$ cat config.mk
export PLATFORM = ihp-sg13g2
export DESIGN_NAME = tdm_demux16
export DESIGN_NICKNAME = d
export VERILOG_FILES = /design/src/rtl/tdm_demux_pkg.sv /design/src/rtl/demux1_4.sv /design/src/rtl/tdm_demux16.sv
export SDC_FILE = /design/constraint.sdc
export NUM_CORES = 1
export LEC_CHECK = 0
export ABC_AREA = 1
export BUFFER_PORTS_ARGS = -buffer_cell sg13g2_buf_2
export CORE_ASPECT_RATIO = 0.9
export CORE_UTILIZATION = 35
export CTS_CLUSTER_DIAMETER = 30
export DETAILED_ROUTE_END_ITERATION = 12
export HOLD_SLACK_MARGIN = 0.03
export PLACE_DENSITY = 0.61
export SYNTH_ARGS = -nofsm -noshare
export SYNTH_HDL_FRONTEND = slang
export SYNTH_HIERARCHICAL = 1
export SYNTH_SLANG_ARGS = --single-unit
export TNS_END_PERCENT = 5
$ cat constraint.sdc
create_clock -name clk -period 4 [get_ports clk]
set_input_delay 0.8 -clock clk [delete_from_list [all_inputs] [get_ports clk]]
set_output_delay 0.8 -clock clk [all_outputs]
set_load 0.01 [all_outputs]
$ cat src/rtl/tdm_demux_pkg.sv
// Shared constants and state encoding for the 16-slot TDM demultiplexer.
package tdm_demux_pkg;

  localparam int NUM_SLOTS = 16;
  localparam int SLOT_W    = 4;

  // Index of the slot whose beat completes a frame.
  localparam logic [SLOT_W-1:0] LAST_SLOT = SLOT_W'(NUM_SLOTS - 1);

  typedef enum logic {
    HUNT   = 1'b0,
    LOCKED = 1'b1
  } state_t;

endpackage

$ cat src/rtl/demux1_4.sv
// 1-to-4 one-hot decoder with enable; all outputs low when disabled.
module demux1_4 (
  input  logic       en,
  input  logic [1:0] sel,
  output logic [3:0] y
);

  // Raise exactly the selected output while enabled.
  always_comb begin
    y = 4'b0000;
    if (en) begin
      y[sel] = 1'b1;
    end
  end

endmodule

$ cat src/rtl/tdm_demux16.sv
// Serial 16-slot TDM frame demultiplexer: collects one bit per valid beat
// into a shadow register and publishes each completed frame on dout.
module tdm_demux16
  import tdm_demux_pkg::*;
#(
  parameter bit REQUIRE_SOF = 1'b0
) (
  input  logic                 clk,
  input  logic                 rst_n,
  input  logic                 din,
  input  logic                 din_valid,
  input  logic                 sof,
  output logic [NUM_SLOTS-1:0] dout,
  output logic                 frame_valid,
  output logic [SLOT_W-1:0]    slot,
  output logic                 locked,
  output logic                 sync_err
);

  state_t                 state;
  state_t                 state_nx;
  logic [SLOT_W-1:0]      slot_nx;
  logic [SLOT_W-1:0]      wr_slot;
  logic                   wr_req;
  logic                   fv_nx;
  logic                   se_nx;
  logic [3:0]             grp_en;
  logic [NUM_SLOTS-1:0]   wr_en;
  // Slot 15 is never stored: its bit goes straight into dout with the
  // other fifteen, so the shadow only holds slots 0..14.
  logic [NUM_SLOTS-2:0]   shadow;

  // Two-level decoder tree turning the write slot into one-hot enables.
  demux1_4 u_dec_hi (
    .en  (wr_req),
    .sel (wr_slot[3:2]),
    .y   (grp_en)
  );

  for (genvar g = 0; g < 4; g++) begin : g_dec_lo
    demux1_4 u_dec_lo (
      .en  (grp_en[g]),
      .sel (wr_slot[1:0]),
      .y   (wr_en[4*g +: 4])
    );
  end

  // Next-state, slot and pulse decisions for the current beat.
  always_comb begin
    state_nx = state;
    slot_nx  = slot;
    wr_req   = 1'b0;
    wr_slot  = slot;
    fv_nx    = 1'b0;
    se_nx    = 1'b0;
    if (din_valid) begin
      case (state)
        HUNT: begin
          if (sof) begin
            wr_req   = 1'b1;
            wr_slot  = '0;
            slot_nx  = SLOT_W'(1);
            state_nx = LOCKED;
          end
        end
        LOCKED: begin
          if (sof && (slot != '0)) begin
            // Early sof: drop the partial frame and restart at slot 0.
            se_nx   = 1'b1;
            wr_req  = 1'b1;
            wr_slot = '0;
            slot_nx = SLOT_W'(1);
          end else if (REQUIRE_SOF && !sof && (slot == '0)) begin
            // Missing sof on a frame boundary: lose lock, drop the beat.
            se_nx    = 1'b1;
            slot_nx  = '0;
            state_nx = HUNT;
          end else begin
            wr_req  = 1'b1;
            slot_nx = slot + SLOT_W'(1);
            fv_nx   = (slot == LAST_SLOT);
          end
        end
        default: begin
          state_nx = HUNT;
        end
      endcase
    end
  end

  // Control state and registered outputs; dout loads on the slot-15 beat.
  always_ff @(posedge clk or negedge rst_n) begin
    if (!rst_n) begin
      state       <= HUNT;
      slot        <= '0;
      locked      <= 1'b0;
      frame_valid <= 1'b0;
      sync_err    <= 1'b0;
      dout        <= '0;
    end else begin
      state       <= state_nx;
      slot        <= slot_nx;
      locked      <= (state_nx == LOCKED);
      frame_valid <= fv_nx;
      sync_err    <= se_nx;
      if (wr_en[NUM_SLOTS-1]) begin
        dout <= {din, shadow};
      end
    end
  end

  // Shadow bits capture din only where the decoder tree enables them.
  always_ff @(posedge clk or negedge rst_n) begin
    if (!rst_n) begin
      shadow <= '0;
    end else begin
      for (int i = 0; i < NUM_SLOTS - 1; i++) begin
        if (wr_en[i]) begin
          shadow[i] <= din;
        end
      end
    end
  end

endmodule

# [Word level (Yosys, flattened, before mapping)]
# Index checks and enable logic that the tools add are counted.
[totals] ff_bits=38 in_bits=5
[op_classes] muxes=26 n_reduce_logical=5 bitwise_logic=1 n_lt_le_gt_ge=4 n_addsub=1 eq_ne=2
[op_table] operator="$mux 4" n=10
[op_table] operator="$pmux 4 s2" n=2
[op_table] operator="$mux 1" n=11
[op_table] operator="$lt 2x3->1 const B" n=2
[op_table] operator="$add 4x1->4 const B" n=1
[op_table] operator="$demux 1 s2" n=2
[op_table] operator="$eq 4x4->1 const B" n=1
[op_table] operator="$ge 2x1->1 const B" n=2
[op_table] operator="$reduce_bool 4->1" n=1
[op_table] operator="$logic_and 1x1->1" n=3
[op_table] operator="$ne 2x2->1 const B" n=1
[op_table] operator="$pmux 1 s2" n=1
[op_table] operator="$reduce_and 2->1" n=1
[op_table] operator="$not 1->1" n=1

# [Depth between registers and ports, before layout]
# Gate-level depths: netlist (run 1).
[logic_depth] ltp_word=11 mapped_depth=10 mapped_depth_nobuf=9

# [By module]
# The synthesis (run 1) kept the hierarchy.
[modules_own_cells] mod="tdm_demux16" seq_area_each_um2=1861.6 n_inst=1 cells_per_inst=112 area_per_inst_um2=2792.4
[modules_own_cells] mod="demux1_4" seq_area_each_um2=0.0 n_inst=5 cells_per_inst=8 area_per_inst_um2=79.8

# [Least setup slack after synthesis (run 1)]
# OpenSTA, ideal clock, no wires.
[synth_path] path_type="input to register" from="in sof" to="reg dout[0]" cell_stages=8 arrival_time_ns=1.924 slack_ns=1.954 n_path_buf=2 cell_sequence="nand2_2 inv_1 nor2b_1 nand2_2 nor2_1 buf_4 buf_8 mux2_1"
[synth_rtl] element="start: declaration" line_no="tdm_demux16.sv:12" rtl="input logic sof,"
[synth_rtl] element="$logic_and 1x1->1" line_no="tdm_demux16.sv:67" rtl="if (sof && (slot != '0)) begin"
[synth_rtl] element="$mux 4" line_no="tdm_demux16.sv:67"
[synth_rtl] element="$pmux 4 s2 *" line_no="tdm_demux16.sv:57" rtl="case (state)"
[synth_rtl] element="$mux 4 *" line_no="tdm_demux16.sv:56" rtl="if (din_valid) begin"
[synth_rtl] element="named net wr_slot[0]" line_no="tdm_demux16.sv:23" rtl="logic [SLOT_W-1:0] wr_slot;"
[synth_rtl] element="$lt 2x3->1 (not written as such) or $ge 2x1->1 (tied branches)" line_no="demux1_4.sv:12" rtl="y[sel] = 1'b1;"
[synth_rtl] element="$logic_and 1x1->1 (not written as such)" line_no="demux1_4.sv:12"
[synth_rtl] element="$mux 1 (not written as such)" line_no="demux1_4.sv:12"
[synth_rtl] element="$demux 1 s2 *" line_no="demux1_4.sv:12"
[synth_rtl] element="$mux 4 *" line_no="demux1_4.sv:11" rtl="if (en) begin"
[synth_rtl] element="named net wr_en[15]" line_no="tdm_demux16.sv:28" rtl="logic [NUM_SLOTS-1:0] wr_en;"
[synth_rtl] element="end signal: assignment" line_no="tdm_demux16.sv:107" rtl="dout <= {din, shadow};"
[synth_rtl] element="end: declaration" line_no="tdm_demux16.sv:13" rtl="output logic [NUM_SLOTS-1:0] dout,"
# Mark *: on every way through the listed nets, which the timed path passes. The rest lies on a longest branch.
# A chain may end at the register's enable or synchronous reset.

# [Worst setup path after layout (run 1)]
[layout_path] from="in sof" to="reg dout[13]"
[layout_via] elab_chain_cells=10
[layout_lines] element="$logic_and 1x1->1" line_no="tdm_demux16.sv:67"
[layout_lines] element="$mux 4" line_no="tdm_demux16.sv:67"
[layout_lines] element="$pmux 4 s2 *" line_no="tdm_demux16.sv:57"
[layout_lines] element="$mux 4 *" line_no="tdm_demux16.sv:56"
[layout_lines] element="named net wr_slot[3]" line_no="tdm_demux16.sv:23"
[layout_lines] element="$lt 2x3->1 (not written as such) or $ge 2x1->1 (tied branches)" line_no="demux1_4.sv:12"
[layout_lines] element="$logic_and 1x1->1 (not written as such)" line_no="demux1_4.sv:12"
[layout_lines] element="$mux 1 (not written as such)" line_no="demux1_4.sv:12"
[layout_lines] element="$demux 1 s2 *" line_no="demux1_4.sv:12"
[layout_lines] element="$mux 4 *" line_no="demux1_4.sv:11"
[layout_lines] element="named net grp_en[3]" line_no="tdm_demux16.sv:27" rtl="logic [3:0] grp_en;"
[layout_lines] element="$mux 4 *" line_no="demux1_4.sv:11"
[layout_lines] element="named net wr_en[15]" line_no="tdm_demux16.sv:28"
# Marks and branches as above.

==> flow_metrics.env, run 1 <==
export IMPL_worst_pin_slew_ns=0.329
export IMPL_dieArea_um2=17000
export IMPL_yosys_top_cells_count="dfrbpq_1 (38), mux2_1 (31), nor2_1 (18), nand2_2 (15), nor2b_2 (11)"
export IMPL_via_count=1048
export IMPL_synth_area_um2=3190
export IMPL_postSynthCellCount=152
export IMPL_cts_hold_buf=0
export IMPL_grtUsagemetal3_pct=7.17
export IMPL_numCtsBuffers=9
export IMPL_fmax_mhz=506
export IMPL_io_pins=28
export IMPL_die_y_um=126
export IMPL_setup_viol=0
export IMPL_arrival_ns=2.08
export IMPL_ys_warn_count=8
export IMPL_vias_per_cell=5.29
export IMPL_wl_metal3_um=2130
export IMPL_drtIter0Drc=37
export IMPL_drv_fanout=0
export IMPL_clock_latency_ns=0.23
export IMPL_peakVddDrop_uv=1390
export IMPL_yosys_most_used_dff="dfrbpq_1"
export IMPL_comb_power_share_pct=12.9
export IMPL_synth_area_top_cells="dfrbpq_1 (58%), mux2_1 (18%), nand2_2 (5.1%), nor2b_2 (4.4%), nor2_1 (4.1%)"
export IMPL_p_int_mw=0.753
export IMPL_ff_latch_area_um2=1860
export IMPL_fin_nets=203
export IMPL_overflow=0
export IMPL_ant_nets=0
export IMPL_synth_top_area_cell="dfrbpq_1"
export IMPL_p_clk_share_pct=18.5
export IMPL_hold_ws_ns=0.316
export IMPL_rows=23
export IMPL_path_clk_slew_ns=0.04
export IMPL_core_area_um2=8720
export IMPL_gr_usage_metal4_pct=0.0538
export IMPL_fin_crit_ns=1.98
export IMPL_cts_sinks=38
export IMPL_wl_metal4_um=35
export IMPL_drt_wl_total_um=4570
export IMPL_place_hpwl_um=3450
export IMPL_fin_crit_sh_pct=49.4
export IMPL_max_cap_viol_count=0
export IMPL_root_buffer="buf_4"
export IMPL_hold_viol=0
export IMPL_syn_area_per_cell_um2=21.0
export IMPL_antenna_found_initial=0
export IMPL_post_place_ws_ns=1.78
export IMPL_crit_type="in -> reg"
export IMPL_die_w_um=136
export IMPL_drv_slew=0
export IMPL_syn_nets=157
export IMPL_drt_metal2_wl_um=2400
export IMPL_worstSetupStartpointType="input port"
export IMPL_status="finished clean"
export IMPL_grtUsagemetal2_pct=9.39
export IMPL_ctsHtreeMaxLevel=3
export IMPL_grt_setup_unrepaired="false"
export IMPL_fin_ws_ns=2.02
export IMPL_synth_top_area_share_pct=58.3
export IMPL_postCtsSetupBuffers=0
export IMPL_area_growth_pct=13.2
export IMPL_portBuffers=27
export IMPL_critPathCaptureType="flip-flop"
export IMPL_firstDrtPassIters=4
export IMPL_pwr_share_seq_pct=68.6
export IMPL_n_fill_cell=532
export IMPL_swShare_pct=17.6
export IMPL_grt_busiest_layer="Metal2"
export IMPL_finalPower_mw=0.914
export IMPL_synth_most_common_cell="dfrbpq_1"
export IMPL_slew_headroom_pct=86.9
export IMPL_required_ns=4.11
export IMPL_multi_input_area_um2=1150
export IMPL_grt_pass1_vias=1182
export IMPL_final_util_pct=41.4
export IMPL_crit_fanout=8
export IMPL_track_usage_pct=4.10
export IMPL_hold_class="reg -> reg"
export IMPL_skew_ns=0.00675
export IMPL_grt_max_degree=9
export IMPL_power_density_nw_per_um2=253
export IMPL_ys_ff_latch=38
export IMPL_antenna_cells=0
export IMPL_grt_first_pass_wirelength_um=7390
export IMPL_nWellTaps=0
export IMPL_initial_core_util_pct=36.6
export IMPL_drc=0
export IMPL_cts_tree="built"
export IMPL_ctsResizeCount=0
export IMPL_gp_congestion=0.480
export IMPL_yosysUniqueCellTypes=20
export IMPL_setup_tns_ns=0
export IMPL_drive_gt1_share_pct=36.4
export IMPL_drt_wirelength_per_cell_um=23.1
export IMPL_yosysSeqAreaShare_pct=58.3
export IMPL_p_switching_mw=0.161
export IMPL_clockBufferDepth=2
export IMPL_p_leak_nw=339
final timing paths:
kind                            startpoint         to  slack [ns]  cells past startpoint
worst max register to register     slot[3]   dout[13]        2.54                      8
max in group asynchronous            rst_n  shadow[4]        2.48                      4
worst max-delay path                   sof   dout[13]        2.02                     10
worst min register to register     dout[5]    dout[5]        0.32                      1
min in group asynchronous            rst_n    dout[8]        0.75                      1
worst min-delay path               dout[5]    dout[5]        0.32                      1
cells in the final DEF, fill, tap and decap left out:
| cell | n |
|---|---|
| nand2b_1 | 1 |
| buf_2 | 27 |
| nor2b_1 | 1 |
| nor2b_2 | 11 |
| nor2_1 | 18 |
| inv_4 | 5 |
| nand2_2 | 15 |
| mux2_1 | 31 |
| buf_1 | 11 |
| o21ai_1 | 2 |
| a21oi_1 | 1 |
| nand3b_1 | 1 |
| nor3_1 | 1 |
| and3_1 | 1 |
| buf_4 | 9 |
| nand3_1 | 1 |
| dfrbpq_1 | 38 |
| nand2_1 | 9 |
| inv_1 | 10 |
| inv_2 | 5 |
flip-flops by register name, summed over array words and instances, names as in the netlist:
name         cells
dout            16
frame_valid      1
state            1
shadow          15
sync_err         1
slot             4
layer usage:
| metal | part of all wire [%] | up-vias |
|---|---|---|
| Metal3 | 47 | 10 |
| Metal2 | 52 | 432 |
| Metal1 | - | 606 |
| Metal4 | 0.77 | 0 |
| Metal5 | 0 | - |
metrics by stage:
stage | area [um2] | cells
final | 3610 | 198
after global routing | 3610 | 198
after detailed placement | 3470 | 187
after floorplan | 3190 | 152
after CTS | 3610 | 198
after global placement | 3470 | 187
kinds of logic (layout without fill, tap and decap cells):
group,after synthesis,count (layout),synth area share (%)
AO/OA/AOI/OAI,3,3,0.853
buffers and inverters,21,67,5.63
flip-flops,38,38,58.3
multiplexers,31,31,17.6
AND/OR/NAND/NOR,59,59,17.6
critical path: stages:
cell and delay, ns:
buf_2 0.07, nand2_2 0.05, inv_1 0.06, nor2_1 0.16, nand2_2 0.09, nor2_1 0.12, nand2_2 0.08, nor2_1 0.18
buf_1 0.26, mux2_1 0.21
cell type report:
| cell class | count | share of cell area, % |
|---|---|---|
| multi-input cells | 93 | 31.8 |
| clock buffers | 9 | 3.62 |
| flip-flops and latches | 38 | 51.5 |
| inverters | 18 | 3.72 |
| clock inverters | 2 | 0.301 |
| repair buffers | 38 | 8.99 |
power groups by stage:
stage          Combinational (mW)  Clock, mW  Sequential (mW)
3_3_place_gp                0.119          0            0.634
4_1_cts                     0.120      0.175            0.628
2_1_floorplan              0.0889          0            0.628
3_5_place_dp                0.119          0            0.634
6_report                    0.118      0.169            0.627
5_1_grt                     0.133      0.193            0.634
(Power assumes the default switching activity.)
==> inputs of run 2 (changes only) <==
--- a/config.mk
+++ b/config.mk
@@ -5,7 +5,7 @@
 export SDC_FILE = /design/constraint.sdc
 export NUM_CORES = 1
 export LEC_CHECK = 0
-export ABC_AREA = 1
+export ABC_AREA = 0
 export BUFFER_PORTS_ARGS = -buffer_cell sg13g2_buf_2
 export CORE_ASPECT_RATIO = 0.9
 export CORE_UTILIZATION = 35
==> constraint.sdc (replaced) <==
create_clock -name clk -period 1.9 [get_ports clk]
set_input_delay 0.38 -clock clk [delete_from_list [all_inputs] [get_ports clk]]
set_output_delay 0.38 -clock clk [all_outputs]
set_load 0.01 [all_outputs]
==> run 2 against run 1 <==
  * Largest cell class unchanged
  * Critical path depth decreased by 2
  * Critical path type unchanged
  * Cell area decreased by 0.80%
  * Total power increased by 110%
  * Cell count fell by 7.1%
  * Worst setup slack worse by 1.6 ns
  * Global-route usage is 0.057 points higher
==> flow_metrics.env, run 2 <==
export IMPL_status="finished clean"
export IMPL_required_ns=2.01
export IMPL_setup_tns_ns=0
export IMPL_vias_per_cell=5.89
export IMPL_max_cap_viol_count=0
export IMPL_syn_area_per_cell_um2=22.9
export IMPL_fin_crit_ns=1.43
export IMPL_io_pins=28
export IMPL_drt_metal2_wl_um=2440
export IMPL_drt_wl_total_um=4610
export IMPL_ctsResizeCount=0
export IMPL_grt_pass1_vias=1236
export IMPL_yosys_most_used_dff="dfrbpq_1"
export IMPL_regMostFlops="dout"
export IMPL_firstDrtPassIters=4
export IMPL_skew_ns=0.00817
export IMPL_fin_crit_sh_pct=75.2
export IMPL_overflow=0
export IMPL_synth_top_area_share_pct=59.2
export IMPL_drv_fanout=0
export IMPL_nWellTaps=0
export IMPL_track_usage_pct=4.16
export IMPL_ys_ff_latch=38
export IMPL_critPathCaptureType="flip-flop"
export IMPL_yosysSeqAreaShare_pct=59.2
export IMPL_layout_cells_most_common_list="dfrbpq_1 (38), mux2_1 (32), buf_2 (29)"
export IMPL_crit_type="in -> reg"
export IMPL_drt_wirelength_per_cell_um=25.0
export IMPL_ant_nets=0
export IMPL_gp_congestion=0.484
export IMPL_die_y_um=125
export IMPL_fin_cells=184
export IMPL_ys_warn_count=8
export IMPL_setup_viol=0
export IMPL_grt_first_pass_wirelength_um=7680
export IMPL_antenna_cells=0
export IMPL_area_growth_pct=14.0
export IMPL_min_from="dout[4]"
export IMPL_clockBufferDepth=2
export IMPL_rows=23
export IMPL_yosysUniqueCellTypes=24
export IMPL_drive_gt1_share_pct=37.0
export IMPL_ff2ff_setup_slack_ns=0.57
export IMPL_cts_hold_buf=0
export IMPL_r2r_start="slot[2]"
export IMPL_arrival_ns=1.54
export IMPL_grt_max_degree=9
export IMPL_ctsHtreeMaxLevel=3
export IMPL_drv_slew=0
export IMPL_slew_headroom_pct=90.8
export IMPL_final_common_cell="dfrbpq_1"
export IMPL_r2r_end="dout[5]"
export IMPL_holdPathStages=1
export IMPL_largestRegisters="dout x16, shadow x15, slot x4"
export IMPL_synth_most_common_cell="dfrbpq_1"
export IMPL_cts_sinks=38
export IMPL_crit_fanout=8
export IMPL_hold_class="reg -> reg"
export IMPL_largest_register_ff_count=16
export IMPL_syn_nets=142
export IMPL_cts_tree="built"
export IMPL_power_density_nw_per_um2=542
export IMPL_die_w_um=135
export IMPL_synth_area_um2=3140
export IMPL_dp_cells=173
export IMPL_worstSetupStartpointType="input port"
export IMPL_drc=0
export IMPL_drtIter0Drc=61
export IMPL_numCtsBuffers=9
export IMPL_initial_core_util_pct=36.4
export IMPL_core_area_um2=8640
export IMPL_hold_path_end="dout[4]"
export IMPL_dieArea_um2=16800
export IMPL_postCtsSetupBuffers=0
export IMPL_yosys_top_cells_count="dfrbpq_1 (38), mux2_1 (32), nor2_2 (8), nor3_2 (8), and2_1 (7)"
export IMPL_portBuffers=27
export IMPL_grt_setup_unrepaired="false"
export IMPL_root_buffer="buf_4"
export IMPL_antenna_found_initial=0
export IMPL_worst_pin_slew_ns=0.230
export IMPL_reg2regPathDepth=6
export IMPL_synth_area_top_cells="dfrbpq_1 (59%), mux2_1 (18%), nor3_2 (4.2%), nor2_2 (2.8%), and2_1 (2.0%)"
export IMPL_peakVddDrop_uv=4310
export IMPL_wl_metal3_um=2100
export IMPL_p_leak_nw=332
export IMPL_postSynthCellCount=137
export IMPL_fin_nets=189
export IMPL_wl_metal4_um=68
export IMPL_path_clk_slew_ns=0.04
export IMPL_hold_viol=0
export IMPL_synth_top_area_cell="dfrbpq_1"
export IMPL_clock_latency_ns=0.23
export IMPL_via_count=1084
export IMPL_place_hpwl_um=3490
export IMPL_fmax_mhz=700
==> run 2: critical path: stages <==
cell and delay (ns):
buf_2 0.08, nand2_1 0.12, and2_1 0.16, and3_1 0.18, nand2_2 0.08, nor2_2 0.15
buf_2 0.19, mux2_1 0.18
==> run 2: cells by family (layout without fill, tap and decap cells) <==
group	count (synthesis)	in the layout	share of synthesized area, %
flip-flops	38	38	59.2
AO/OA/AOI/OAI	4	4	1.15
buffers and inverters	15	62	4.16
multiplexers	32	32	18.5
XOR/XNOR	1	1	0.462
AND/OR/NAND/NOR	47	47	16.5
==> run 2: where the power goes <==
part / internal (mW) / switching (mW) / total [mW]
clock network: 0.176 / 0.174 / 0.351
registers: 1.29 / 0.0647 / 1.35
logic: 0.127 / 0.111 / 0.238
==> run 2: cell type report <==
class                           instances  area, um2
Fill cell                             528       5050
Sequential cell                        38       1860
Multi-Input combinational cell         84       1150
Timing Repair Buffer                   39        336
Clock buffer                            9        131
Inverter                               12       94.3
Clock inverter                          2       10.9
==> run 2: worst max path at each step <==
stage                     startpoint       end  cells past startpoint
after floorplan                  sof   dout[0]                      7
after global placement           sof   dout[5]                      8
after detailed placement         sof  dout[14]                      8
after CTS                        sof   dout[5]                      8
after global routing             sof   dout[6]                      8
final                            sof   dout[5]                      8
==> run 2: per-stage QoR <==
step | power [mW] | cell area [um2] | setup slack, ns | hold WS [ns] | utilization (%)
global route | 2.03 | 3580 | 0.382 | 0.320 | 41.5
detailed placement | 1.61 | 3440 | 0.234 | 0.309 | 39.8
floorplan | 1.52 | 3140 | 0.457 | 0.299 | -
global placement | 1.60 | 3440 | 0.282 | 0.308 | 39.8
CTS | 1.96 | 3580 | 0.474 | 0.319 | 41.5
finish | 1.94 | 3580 | 0.472 | 0.317 | 41.5
==> run 2: metal layers <==
layer	vias to the layer above	GRT usage, %	share of wire (%)
Metal5	-	0	0
Metal4	0	0	1.5
Metal3	14	6.79	46
Metal2	477	10.2	53
Metal1	593	-	-
==> inputs of run 3 (changes only) <==
==> constraint.sdc (replaced) <==
create_clock -name clk -period 1.4 [get_ports clk]
set_input_delay 0.28 -clock clk [delete_from_list [all_inputs] [get_ports clk]]
set_output_delay 0.28 -clock clk [all_outputs]
set_load 0.01 [all_outputs]
==> run 3 against run 2 <==
  * Worst setup slack worse by 0.20 ns
  * Combinational power is 40% higher
  * Sequential power is 36% higher
  * Critical path depth is 2 lower
  * Clock power is 34% higher
  * Critical path type is now reg -> reg
  * Highest routed layer unchanged
==> flow_metrics.env, run 3 (synthesized netlist as in run 2, its figures left out) <==
export IMPL_status="finished clean"
export IMPL_clock_latency_ns=0.22
export IMPL_portBuffers=27
export IMPL_crit_path_cell_trace="and2_1 -> and3_1 -> nand2_2 -> nor2_2 -> buf_4 -> mux2_1"
export IMPL_critPathMaxStageDelay_ns=0.25
export IMPL_drt_metal2_wl_um=2360
export IMPL_arrival_ns=1.23
export IMPL_grt_first_pass_wirelength_um=7540
export IMPL_crit_type="reg -> reg"
export IMPL_design_area_um2=3650
export IMPL_track_usage_pct=4.10
export IMPL_wl_metal4_um=36
export IMPL_regMostFlops="dout"
export IMPL_dp_cells=179
export IMPL_drv_fanout=0
export IMPL_fin_cells=190
export IMPL_crit_fanout=7
export IMPL_place_hpwl_um=3610
export IMPL_pwr_share_seq_pct=69.6
export IMPL_grt_setup_unrepaired="false"
export IMPL_post_dp_cell_area_um2=3510
export IMPL_drc=0
export IMPL_largestRegisters="dout x16, shadow x15, slot x4"
export IMPL_io_pins=28
export IMPL_topRoutingLayerUsed="Metal4"
export IMPL_fin_ws_ns=0.272
export IMPL_fin_nets=195
export IMPL_area_growth_pct=16.1
export IMPL_skew_ns=0.00419
export IMPL_clockBufferDepth=2
export IMPL_antenna_found_initial=0
export IMPL_hold_class="in -> reg"
export IMPL_wl_metal3_um=2170
export IMPL_nWellTaps=0
export IMPL_n_fill_cell=520
export IMPL_ctsHtreeMaxLevel=3
export IMPL_die_w_um=135
export IMPL_ff2ff_setup_slack_ns=0.27
export IMPL_overflow=0
export IMPL_drive_gt1_share_pct=36.3
export IMPL_worstSetupStartpointType="flip-flop"
export IMPL_worst_pin_slew_ns=0.217
export IMPL_die_y_um=125
export IMPL_cts_tree="built"
export IMPL_hold_viol=0
export IMPL_p_leak_nw=331
export IMPL_slew_headroom_pct=91.3
export IMPL_setup_tns_ns=0
export IMPL_fmax_mhz=887
export IMPL_via_count=1085
export IMPL_grt_pass1_vias=1181
export IMPL_numCtsBuffers=9
export IMPL_drt_wirelength_per_cell_um=24.0
export IMPL_largest_register_ff_count=16
export IMPL_cts_hold_buf=0
export IMPL_crit_path_top_delay_cell="dfrbpq_1"
export IMPL_critPathCaptureType="flip-flop"
export IMPL_power_density_nw_per_um2=723
export IMPL_drt_wl_total_um=4570
export IMPL_initial_core_util_pct=36.4
export IMPL_vias_per_cell=5.71
export IMPL_max_cap_viol_count=0
export IMPL_firstDrtPassIters=4
export IMPL_path_clk_slew_ns=0.04
export IMPL_post_place_ws_ns=0.0466
export IMPL_drv_slew=0
export IMPL_grt_max_degree=9
export IMPL_p_int_mw=2.17
export IMPL_gp_congestion=0.484
export IMPL_hold_ws_ns=0.240
export IMPL_antenna_cells=0
export IMPL_ant_nets=0
export IMPL_p_clk_share_pct=17.8
export IMPL_fin_crit_sh_pct=80.6
export IMPL_comb_power_share_pct=12.6
export IMPL_setup_viol=0
export IMPL_fin_crit_ns=1.13
export IMPL_cts_sinks=38
export IMPL_dieArea_um2=16800
export IMPL_ctsResizeCount=0
export IMPL_core_area_um2=8640
export IMPL_p_switching_mw=0.471
export IMPL_peakVddDrop_uv=4380
export IMPL_postCtsSetupBuffers=0
export IMPL_final_util_pct=42.2
export IMPL_required_ns=1.51
export IMPL_swShare_pct=17.9
export IMPL_drtIter0Drc=122
export IMPL_final_common_cell="dfrbpq_1"
export IMPL_root_buffer="buf_4"
export IMPL_rows=23
export IMPL_finalPower_mw=2.64
export IMPL_layout_cells_most_common_list="dfrbpq_1 (38), mux2_1 (32), buf_2 (28)"
==> run 3: changes by cell type in the layout (fill, tap and decap cells not counted), sizes merged <==
| cell | change |
|---|---|
| buf | +6 |
==> run 3: path summary, 6_finish.rpt <==
| check | startpoint | to | depth (start not counted) |
|---|---|---|---|
| setup / recovery | slot[3] | dout[13] | 6 |
| hold / removal | sof | frame_valid | 2 |
| setup reg to reg | slot[3] | dout[13] | 6 |
| hold reg to reg | shadow[8] | dout[8] | 1 |
| max in group asynchronous | rst_n | slot[3] | 2 |
| min in group asynchronous | rst_n | dout[4] | 1 |
==> run 3: critical path: cells and delay by family (launching register included) <==
family	cells	cell delay, ns
multiplexers	1	0.16
AND/OR/NAND/NOR	4	0.47
buffers and inverters	1	0.14
flip-flops	1	0.25
==> run 3: routing by layer <==
layer	GRT usage (%)	vias to the layer above
Metal1	-	604
Metal2	9.46	470
Metal3	7.15	11
Metal4	0	0
Metal5	0	-
==> run 3: area by class of cell <==
cell class                      instances  area, um2  share of cell area [%]
Clock buffer                            9        131                    3.58
Clock inverter                          2       10.9                   0.298
Inverter                               12       94.3                    2.59
Multi-Input combinational cell         84       1150                    31.5
Sequential cell                        38       1860                    51.0
Timing Repair Buffer                   45        401                    11.0
==> run 3: power groups by stage <==
stage                     clock network (mW)  logic, mW  registers (mW)
after detailed placement                   0      0.337            1.86
after global routing                   0.526      0.371            1.86
after floorplan                            0      0.223            1.84
after CTS                              0.484      0.338            1.84
after global placement                     0      0.327            1.85
final                                  0.469      0.333            1.84
